## config.mk

```make
export PLATFORM = ihp-sg13g2
export DESIGN_NAME = rv32f_fpu_scheduler_flat
export DESIGN_NICKNAME = d
export VERILOG_FILES = /design/src/rtl/rv32f_fpu_scheduler_if.sv /design/src/rtl/rv32f_fpu_scheduler.sv /design/src/flat_wrapper.sv
export SDC_FILE = /design/constraint.sdc
export NUM_CORES = 1
export LEC_CHECK = 0
export CORE_ASPECT_RATIO = 1.5
export CORE_UTILIZATION = 31
export DETAILED_ROUTE_END_ITERATION = 6
export DONT_BUFFER_PORTS = 1
export PLACE_DENSITY = 0.57
export SYNTH_ARGS = -nofsm -noshare
export SYNTH_HDL_FRONTEND = slang
export SYNTH_SLANG_ARGS = --single-unit
```

## constraint.sdc

```tcl
create_clock -name clk -period 1.1 [get_ports clk]
set_input_delay 0.11 -clock clk [delete_from_list [all_inputs] [get_ports clk]]
set_output_delay 0.11 -clock clk [all_outputs]
set_load 0.005 [all_outputs]
```

## src/rtl/rv32f_fpu_scheduler_if.sv

```systemverilog
// rv32f_fpu_scheduler_if
//   Bundles every non-clock/reset signal of the RV32F FP scheduler.
//   Modports:
//     slave  - the scheduler itself. It receives decoded ops and CSR
//              accesses, and drives the execution units and writeback.
//     master - the surrounding core/environment. It issues ops, returns
//              unit results and consumes writebacks.
//   Signal groups:
//     in_*   - decoded FP op handshake (valid/ready)
//     pipe_* - pipelined add/mul/FMA/misc unit (fixed latency)
//     div_*  - iterative div/sqrt unit (start/done)
//     wb_*   - FP register-file write port (no backpressure)
//     csr_*  - fflags/frm/fcsr access, illegal-op pulse
interface rv32f_fpu_scheduler_if;
  logic        in_valid;
  logic        in_ready;
  logic [6:0]  in_opcode;
  logic [6:0]  in_funct7;
  logic [2:0]  in_rm;
  logic [4:0]  in_rd;

  logic        pipe_issue;
  logic [2:0]  pipe_rm;
  logic [31:0] pipe_result;
  logic [4:0]  pipe_flags;

  logic        div_start;
  logic [2:0]  div_rm;
  logic        div_done;
  logic [31:0] div_result;
  logic [4:0]  div_flags;

  logic        wb_valid;
  logic [4:0]  wb_rd;
  logic [31:0] wb_data;

  logic        csr_wr_en;
  logic [11:0] csr_addr;
  logic [31:0] csr_wdata;
  logic [31:0] csr_rdata;
  logic        illegal;

  modport slave (
    input  in_valid, in_opcode, in_funct7, in_rm, in_rd,
    output in_ready,
    output pipe_issue, pipe_rm,
    input  pipe_result, pipe_flags,
    output div_start, div_rm,
    input  div_done, div_result, div_flags,
    output wb_valid, wb_rd, wb_data,
    input  csr_wr_en, csr_addr, csr_wdata,
    output csr_rdata, illegal
  );

  modport master (
    output in_valid, in_opcode, in_funct7, in_rm, in_rd,
    input  in_ready,
    input  pipe_issue, pipe_rm,
    output pipe_result, pipe_flags,
    input  div_start, div_rm,
    output div_done, div_result, div_flags,
    input  wb_valid, wb_rd, wb_data,
    output csr_wr_en, csr_addr, csr_wdata,
    input  csr_rdata, illegal
  );
endinterface

```

## src/rtl/rv32f_fpu_scheduler.sv

```systemverilog
// rv32f_fpu_scheduler
//   Issue/writeback scheduler for the RV32F execution units.
//   Decoded ops are classified and dispatched to one of two units:
//     - a fixed-latency pipelined unit (add/mul/FMA/misc)
//     - an iterative div/sqrt unit
//   Writebacks from both units are merged onto a single register-file
//   write port. The block also owns the fflags/frm CSRs.
//   Ports:
//     clk - rising-edge clock
//     rst - synchronous, active-low reset
//     bus - rv32f_fpu_scheduler_if.slave (op handshake, unit interfaces,
//           writeback, CSR access, illegal pulse)
//   Parameter:
//     PIPE_LATENCY - cycles from pipe_issue to pipe_result being valid (1..8)
//   Configuration macro:
//     RV32F_SCHED_DIVSQRT_EN - when defined, FDIV.S/FSQRT.S are dispatched
//     to the div unit. Otherwise they are reported illegal, the div outputs
//     are tied low and the div inputs are ignored.
module rv32f_fpu_scheduler #(
  parameter int PIPE_LATENCY = 4
) (
  input  logic                        clk,
  input  logic                        rst,
  rv32f_fpu_scheduler_if.slave        bus
);

  localparam logic [6:0] OPC_FMADD  = 7'b1000011;
  localparam logic [6:0] OPC_FMSUB  = 7'b1000111;
  localparam logic [6:0] OPC_FNMSUB = 7'b1001011;
  localparam logic [6:0] OPC_FNMADD = 7'b1001111;
  localparam logic [6:0] OPC_FP_OP  = 7'b1010011;
  localparam logic [6:0] F7_FDIV    = 7'b0001100;
  localparam logic [6:0] F7_FSQRT   = 7'b0101100;

  logic [4:0]              fflags;
  logic [2:0]              frm;
  logic [4:0]              fflags_nxt;
  logic [2:0]              frm_nxt;

  // Valid bits and destination registers of ops in flight in the pipe unit.
  // Index 0 is the entry written at issue; the last index is the tail.
  logic [PIPE_LATENCY-1:0] sr_valid;
  logic [4:0]              sr_rd [PIPE_LATENCY];
  logic                    tail_valid;

  logic                    is_divsqrt;
  logic                    is_pipe_opc;
  logic [2:0]              rm_res;
  logic                    rm_bad;
  logic                    pipe_sel;
  logic                    div_sel;
  logic                    op_illegal;
  logic                    waw_sr;
  logic                    div_blocked;
  logic                    div_rd_hit;
  logic                    ready_int;
  logic                    accept;

  logic                    wb_valid_int;
  logic [4:0]              wb_rd_int;
  logic [31:0]             wb_data_int;
  logic [4:0]              wb_flags;

  assign tail_valid = sr_valid[PIPE_LATENCY-1];

  // Decode: split ops into pipe/div/illegal.
  // A dynamic rounding mode resolves through frm before the legality check.
  always_comb begin
    is_divsqrt  = (bus.in_opcode == OPC_FP_OP) &&
                  ((bus.in_funct7 == F7_FDIV) || (bus.in_funct7 == F7_FSQRT));
    is_pipe_opc = (bus.in_opcode == OPC_FMADD)  || (bus.in_opcode == OPC_FMSUB) ||
                  (bus.in_opcode == OPC_FNMSUB) || (bus.in_opcode == OPC_FNMADD) ||
                  (bus.in_opcode == OPC_FP_OP);
    rm_res      = (bus.in_rm == 3'b111) ? frm : bus.in_rm;
    rm_bad      = (rm_res == 3'b101) || (rm_res == 3'b110) || (rm_res == 3'b111);
    pipe_sel    = is_pipe_opc && !is_divsqrt && !rm_bad;
`ifdef RV32F_SCHED_DIVSQRT_EN
    div_sel     = is_divsqrt && !rm_bad;
`else
    div_sel     = 1'b0;
`endif
    op_illegal  = !pipe_sel && !div_sel;
  end

  // A div/sqrt result must not be overtaken by a pipe op still in flight
  // to the same register.
  always_comb begin
    waw_sr = 1'b0;
    for (int i = 0; i < PIPE_LATENCY; i++) begin
      if (sr_valid[i] && (sr_rd[i] == bus.in_rd)) begin
        waw_sr = 1'b1;
      end
    end
  end

  // Handshake. Reset forces in_ready low so nothing is accepted.
  // Illegal ops are consumed like any other op.
  assign ready_int = rst && !div_rd_hit && !(div_sel && (div_blocked || waw_sr));
  assign accept    = bus.in_valid && ready_int;

  assign bus.in_ready   = ready_int;
  assign bus.pipe_issue = accept && pipe_sel;
  assign bus.pipe_rm    = rm_res;
  assign bus.illegal    = accept && op_illegal;

  // Pipe tracking shift register.
  // It carries only {valid, rd}; the data itself comes back from the unit
  // at the tail.
  always_ff @(posedge clk) begin
    if (!rst) begin
      sr_valid <= '0;
      for (int i = 0; i < PIPE_LATENCY; i++) begin
        sr_rd[i] <= 5'd0;
      end
    end else begin
      sr_valid[0] <= accept && pipe_sel;
      sr_rd[0]    <= bus.in_rd;
      for (int i = 1; i < PIPE_LATENCY; i++) begin
        sr_valid[i] <= sr_valid[i-1];
        sr_rd[i]    <= sr_rd[i-1];
      end
    end
  end

`ifdef RV32F_SCHED_DIVSQRT_EN
  typedef enum logic {DIV_IDLE, DIV_BUSY} div_state_t;

  div_state_t  div_state;
  logic [4:0]  div_rd;
  logic        buf_valid;
  logic [4:0]  buf_rd;
  logic [31:0] buf_data;
  logic [4:0]  buf_flags;

  assign div_blocked   = (div_state == DIV_BUSY) || buf_valid;
  assign div_rd_hit    = ((div_state == DIV_BUSY) && (div_rd == bus.in_rd)) ||
                         (buf_valid && (buf_rd == bus.in_rd));
  assign bus.div_start = accept && div_sel;
  assign bus.div_rm    = (accept && div_sel) ? rm_res : 3'b000;

  // Div FSM and 1-entry result buffer.
  // A div_done that collides with a pipe tail is parked in the buffer.
  // Otherwise it goes straight to writeback. New div ops are held off
  // while the buffer is occupied, so capture and drain never overlap.
  always_ff @(posedge clk) begin
    if (!rst) begin
      div_state <= DIV_IDLE;
      div_rd    <= 5'd0;
      buf_valid <= 1'b0;
      buf_rd    <= 5'd0;
      buf_data  <= 32'd0;
      buf_flags <= 5'd0;
    end else begin
      if (buf_valid && !tail_valid) begin
        buf_valid <= 1'b0;
      end
      case (div_state)
        DIV_IDLE: begin
          if (accept && div_sel) begin
            div_state <= DIV_BUSY;
            div_rd    <= bus.in_rd;
          end
        end
        DIV_BUSY: begin
          if (bus.div_done) begin
            div_state <= DIV_IDLE;
            if (tail_valid) begin
              buf_valid <= 1'b1;
              buf_rd    <= div_rd;
              buf_data  <= bus.div_result;
              buf_flags <= bus.div_flags;
            end
          end
        end
        default: div_state <= DIV_IDLE;
      endcase
    end
  end
`else
  assign div_blocked   = 1'b0;
  assign div_rd_hit    = 1'b0;
  assign bus.div_start = 1'b0;
  assign bus.div_rm    = 3'b000;
`endif

  // Writeback arbitration. The pipe tail always wins. Otherwise the
  // buffered div result drains first, then a div result arriving this
  // very cycle.
  always_comb begin
    wb_valid_int = 1'b0;
    wb_rd_int    = 5'd0;
    wb_data_int  = 32'd0;
    wb_flags     = 5'd0;
    if (rst) begin
      if (tail_valid) begin
        wb_valid_int = 1'b1;
        wb_rd_int    = sr_rd[PIPE_LATENCY-1];
        wb_data_int  = bus.pipe_result;
        wb_flags     = bus.pipe_flags;
      end
`ifdef RV32F_SCHED_DIVSQRT_EN
      else if (buf_valid) begin
        wb_valid_int = 1'b1;
        wb_rd_int    = buf_rd;
        wb_data_int  = buf_data;
        wb_flags     = buf_flags;
      end else if ((div_state == DIV_BUSY) && bus.div_done) begin
        wb_valid_int = 1'b1;
        wb_rd_int    = div_rd;
        wb_data_int  = bus.div_result;
        wb_flags     = bus.div_flags;
      end
`endif
    end
  end

  assign bus.wb_valid = wb_valid_int;
  assign bus.wb_rd    = wb_rd_int;
  assign bus.wb_data  = wb_data_int;

  // CSR update. A software write lands first.
  // Exception flags from a coincident writeback are then accumulated on
  // top, so they are never lost.
  always_comb begin
    fflags_nxt = fflags;
    frm_nxt    = frm;
    if (bus.csr_wr_en) begin
      case (bus.csr_addr)
        12'h001: fflags_nxt = bus.csr_wdata[4:0];
        12'h002: frm_nxt    = bus.csr_wdata[2:0];
        12'h003: begin
          fflags_nxt = bus.csr_wdata[4:0];
          frm_nxt    = bus.csr_wdata[7:5];
        end
        default: ;
      endcase
    end
    if (wb_valid_int) begin
      fflags_nxt = fflags_nxt | wb_flags;
    end
  end

  always_ff @(posedge clk) begin
    if (!rst) begin
      fflags <= 5'd0;
      frm    <= 3'd0;
    end else begin
      fflags <= fflags_nxt;
      frm    <= frm_nxt;
    end
  end

  always_comb begin
    case (bus.csr_addr)
      12'h001: bus.csr_rdata = {27'd0, fflags};
      12'h002: bus.csr_rdata = {29'd0, frm};
      12'h003: bus.csr_rdata = {24'd0, frm, fflags};
      default: bus.csr_rdata = 32'd0;
    endcase
  end

endmodule

```

## src/flat_wrapper.sv

```systemverilog
// flat-port wrapper written by rule: the top's interface ports become plain ports
module rv32f_fpu_scheduler_flat 
#(
  parameter int PIPE_LATENCY = 4
)
  (clk, rst, bus_in_valid, bus_in_opcode, bus_in_funct7, bus_in_rm, bus_in_rd, bus_in_ready, bus_pipe_issue, bus_pipe_rm, bus_pipe_result, bus_pipe_flags, bus_div_start, bus_div_rm, bus_div_done, bus_div_result, bus_div_flags, bus_wb_valid, bus_wb_rd, bus_wb_data, bus_csr_wr_en, bus_csr_addr, bus_csr_wdata, bus_csr_rdata, bus_illegal);
  rv32f_fpu_scheduler_if bus_i ();
  input  logic clk;
  input  logic rst;
  input wire logic [$bits(bus_i.in_valid)-1:0] bus_in_valid;
  input wire logic [$bits(bus_i.in_opcode)-1:0] bus_in_opcode;
  input wire logic [$bits(bus_i.in_funct7)-1:0] bus_in_funct7;
  input wire logic [$bits(bus_i.in_rm)-1:0] bus_in_rm;
  input wire logic [$bits(bus_i.in_rd)-1:0] bus_in_rd;
  output wire logic [$bits(bus_i.in_ready)-1:0] bus_in_ready;
  output wire logic [$bits(bus_i.pipe_issue)-1:0] bus_pipe_issue;
  output wire logic [$bits(bus_i.pipe_rm)-1:0] bus_pipe_rm;
  input wire logic [$bits(bus_i.pipe_result)-1:0] bus_pipe_result;
  input wire logic [$bits(bus_i.pipe_flags)-1:0] bus_pipe_flags;
  output wire logic [$bits(bus_i.div_start)-1:0] bus_div_start;
  output wire logic [$bits(bus_i.div_rm)-1:0] bus_div_rm;
  input wire logic [$bits(bus_i.div_done)-1:0] bus_div_done;
  input wire logic [$bits(bus_i.div_result)-1:0] bus_div_result;
  input wire logic [$bits(bus_i.div_flags)-1:0] bus_div_flags;
  output wire logic [$bits(bus_i.wb_valid)-1:0] bus_wb_valid;
  output wire logic [$bits(bus_i.wb_rd)-1:0] bus_wb_rd;
  output wire logic [$bits(bus_i.wb_data)-1:0] bus_wb_data;
  input wire logic [$bits(bus_i.csr_wr_en)-1:0] bus_csr_wr_en;
  input wire logic [$bits(bus_i.csr_addr)-1:0] bus_csr_addr;
  input wire logic [$bits(bus_i.csr_wdata)-1:0] bus_csr_wdata;
  output wire logic [$bits(bus_i.csr_rdata)-1:0] bus_csr_rdata;
  output wire logic [$bits(bus_i.illegal)-1:0] bus_illegal;
  assign bus_i.in_valid = bus_in_valid;
  assign bus_i.in_opcode = bus_in_opcode;
  assign bus_i.in_funct7 = bus_in_funct7;
  assign bus_i.in_rm = bus_in_rm;
  assign bus_i.in_rd = bus_in_rd;
  assign bus_in_ready = bus_i.in_ready;
  assign bus_pipe_issue = bus_i.pipe_issue;
  assign bus_pipe_rm = bus_i.pipe_rm;
  assign bus_i.pipe_result = bus_pipe_result;
  assign bus_i.pipe_flags = bus_pipe_flags;
  assign bus_div_start = bus_i.div_start;
  assign bus_div_rm = bus_i.div_rm;
  assign bus_i.div_done = bus_div_done;
  assign bus_i.div_result = bus_div_result;
  assign bus_i.div_flags = bus_div_flags;
  assign bus_wb_valid = bus_i.wb_valid;
  assign bus_wb_rd = bus_i.wb_rd;
  assign bus_wb_data = bus_i.wb_data;
  assign bus_i.csr_wr_en = bus_csr_wr_en;
  assign bus_i.csr_addr = bus_csr_addr;
  assign bus_i.csr_wdata = bus_csr_wdata;
  assign bus_csr_rdata = bus_i.csr_rdata;
  assign bus_illegal = bus_i.illegal;
  rv32f_fpu_scheduler #(.PIPE_LATENCY(PIPE_LATENCY)) u_core (.clk(clk), .rst(rst), .bus(bus_i));
endmodule
```

==> summary.txt <==
status -> finished clean
NumNets Final -> 429
Synth top area share -> 47.4%
crit path max fanout -> 8
Post-Synthesis Cells -> 221
leakage -> 420 nW
Top Metal Used -> Metal4
WL Metal3 -> 3800 um
die area -> 19,300 um^2
crit end category -> output pin
Int Power -> 1.96 mW
sum of routed wire segments on Metal2 -> 4040 um
relative slew slack -> 94.0%
# setup viols final -> 0
# DRC -> 0
RSZ-0062 raised after global routing -> yes
NetSw -> 0.317 mW
n_diodes -> 0
CTS Sinks -> 32
Port Buffers -> 0
routability cong. -> 0.592
Worst-Skew Late Latency -> 0.22 ns
number of routed nets with antenna violations -> 0
sw frac -> 13.9%
# fillers -> 685
Max Fclk -> 0.993 GHz
CTS root buf -> buf_4
global-route wire length before repair -> 10,800 um
final wirelength -> 7900 um
Startpoint Class -> register
top cells by count, synth -> 72 x and2_1, 38 x buf_1, 32 x dfrbpq_1
Final Cycle Share -> 91.5%
min Tclk post-route -> 1.01 ns
Inserted Clock Buffers -> 9
io pins -> 225
total number of yosys warnings -> 1
area leader, netlist -> dfrbpq_1
hold violation count in the final report -> 0
vias -> 1,398
final instance area -> 3980 um^2
antenna violations before repair -> 0
area grow syn2layout -> 20.2%
number of global-route vias before repair -> 1,342
row cnt -> 33
share of layout cells above drive strength 1 -> 6.38%
Worst Path Required -> 0.99 ns
H-Tree Depth -> 3
worst slack at placement -> 0.190 ns
register area -> 1570 um^2
WP data arrival -> 0.90 ns
cell area after placement -> 3510 um^2
vias per std cell -> 4.96
clk buf depth -> 2
multi-input logic area -> 1420 um^2
drt pass-1 iters -> 4
Top FF cell, synth -> dfrbpq_1
Fin Clk Skew -> 0.00284 ns
largest net degree at the start of global routing -> 22
Detail Placement HPWL -> 6190 um
total of max-cap violations -> 0
IR drop worst, VDD -> 1.91 mV
Metal4 wire length -> 64 um
count leader, synth -> and2_1
Reg power frac -> 70.3%
setup_tns -> 0 ns
GR Overflow Total -> 0
Power Density -> 573 nW/um^2
Die Wd -> 119 um
Starting Density -> 31.6%
Placeable Area -> 10,500 um^2
worst-margin pin slew -> 0.150 ns
Seq/Total Area, Yosys -> 47.4%
ranking of synthesized cells by area -> dfrbpq_1 47%, and2_1 20%, buf_1 8.3%, o21ai_1 3.3%, nand3_1 2.7%
Die Y -> 162 um
initial DRC count -> 45
Clk network pwr share -> 24.2%
worst setup path category -> reg2out
max-fanout violation count -> 0
final setup margin -> 0.0932 ns
GRT Overall Usage -> 5.31%
HP Class -> in2reg
Syn Area/Cell -> 15.0 um^2
Max Slew Vio Count -> 0
Synth Cell Area -> 3310 um^2
Logic pwr share -> 5.4%
post-synthesis cell type count -> 25
# Taps -> 0
CTS tree -> built
Routed WL per cell -> 28.0 um
FF+latch count, synth -> 32
Reg clk slew, reported paths -> 0.04 ns
[placed cells by master, fill, tap and decap left out, drive strengths merged, types with 5 or more instances in the layout]
master and instances:
tiehi 32, a21oi 7, dlygate4sd3 17, buf 26
and2 72, o21ai 12, a21o 5, nand3 10
nand2 5, nor2 5, nand2b 7, tielo 28
dfrbpq 32
[power by group through the flow]
stage	sequential [mW]	combinational, mW	clock, mW
2_1_floorplan	1.62	0.0975	0
3_5_place_dp	1.62	0.0676	0
6_report	1.60	0.124	0.553
4_1_cts	1.60	0.111	0.578
3_3_place_gp	1.62	0.0665	0
5_1_grt	1.60	0.142	0.628
[registers in the layout, summed over array words and instances, names as in the netlist]
| register | cells |
|---|---|
| u_core.fflags | 5 |
| u_core.frm | 3 |
| u_core.sr_rd | 20 |
| u_core.sr_valid | 4 |
[worst max-delay path, cell delays in order, from the launching register on]
cell and delay, ns:
dfrbpq_1 0.18, and2_2 0.15, buf_4 0.13, buf_2 0.11
and2_1 0.12
[metrics by stage]
stage / hold slack, ns / instances / power, mW / utilization [%]
6_report: 0.0113 / 282 / 2.28 / 37.9
3_3_place_gp: 0.202 / 251 / 1.68 / 33.5
2_1_floorplan: 0.201 / 279 / 1.72 / -
5_1_grt: 0.00904 / 282 / 2.37 / 37.9
4_1_cts: 0.00123 / 276 / 2.29 / 37.3
3_5_place_dp: 0.203 / 251 / 1.69 / 33.5
[final cells by class]
cell class,count,area share (%)
inverters,2,0.274
tie cells,60,11.0
multi-input cells,145,35.6
flip-flops and latches,32,39.5
clock buffers,9,3.29
repair buffers,34,10.3
[layer usage]
layer	vias to the layer above	global-route usage, %
Metal1	783	-
Metal2	598	13.7
Metal3	17	8.14
Metal4	0	0
Metal5	-	0
[kinds of logic (layout without fill, tap and decap cells)]
logic type	count (synthesis)	count (layout)	share of synthesized area [%]
simple gates	115	115	32.7
buf+inv	42	45	9.65
flops	32	32	47.4
compound gates	27	27	8.12
mux	3	3	1.65
other cells	2	60	0.439
[repair_timing]
item                                   CTS  global route
setup endpoints to repair                3             6
gates resized for setup                  2             4
hold buffers                            16             1
setup buffers                            0             2
endpoints found under the hold margin   26             4
pin swaps                                0             4
[path summary, 6_finish.rpt]
kind,slack [ns],to,cells past startpoint,start
worst min register to register,0.26,u_core.sr_rd[2][3]$_SDFF_PN0_,1,u_core.sr_rd[1][3]$_SDFF_PN0_
worst min-delay path,0.01,u_core.fflags[4]$_SDFF_PN0_,2,rst
worst max register to register,0.24,u_core.fflags[1]$_SDFF_PN0_,5,u_core.sr_valid[3]$_SDFF_PN0_
worst max-delay path,0.09,bus_wb_rd[4],4,u_core.sr_valid[3]$_SDFF_PN0_
No activity file was read; power rests on OpenSTA's default activity.
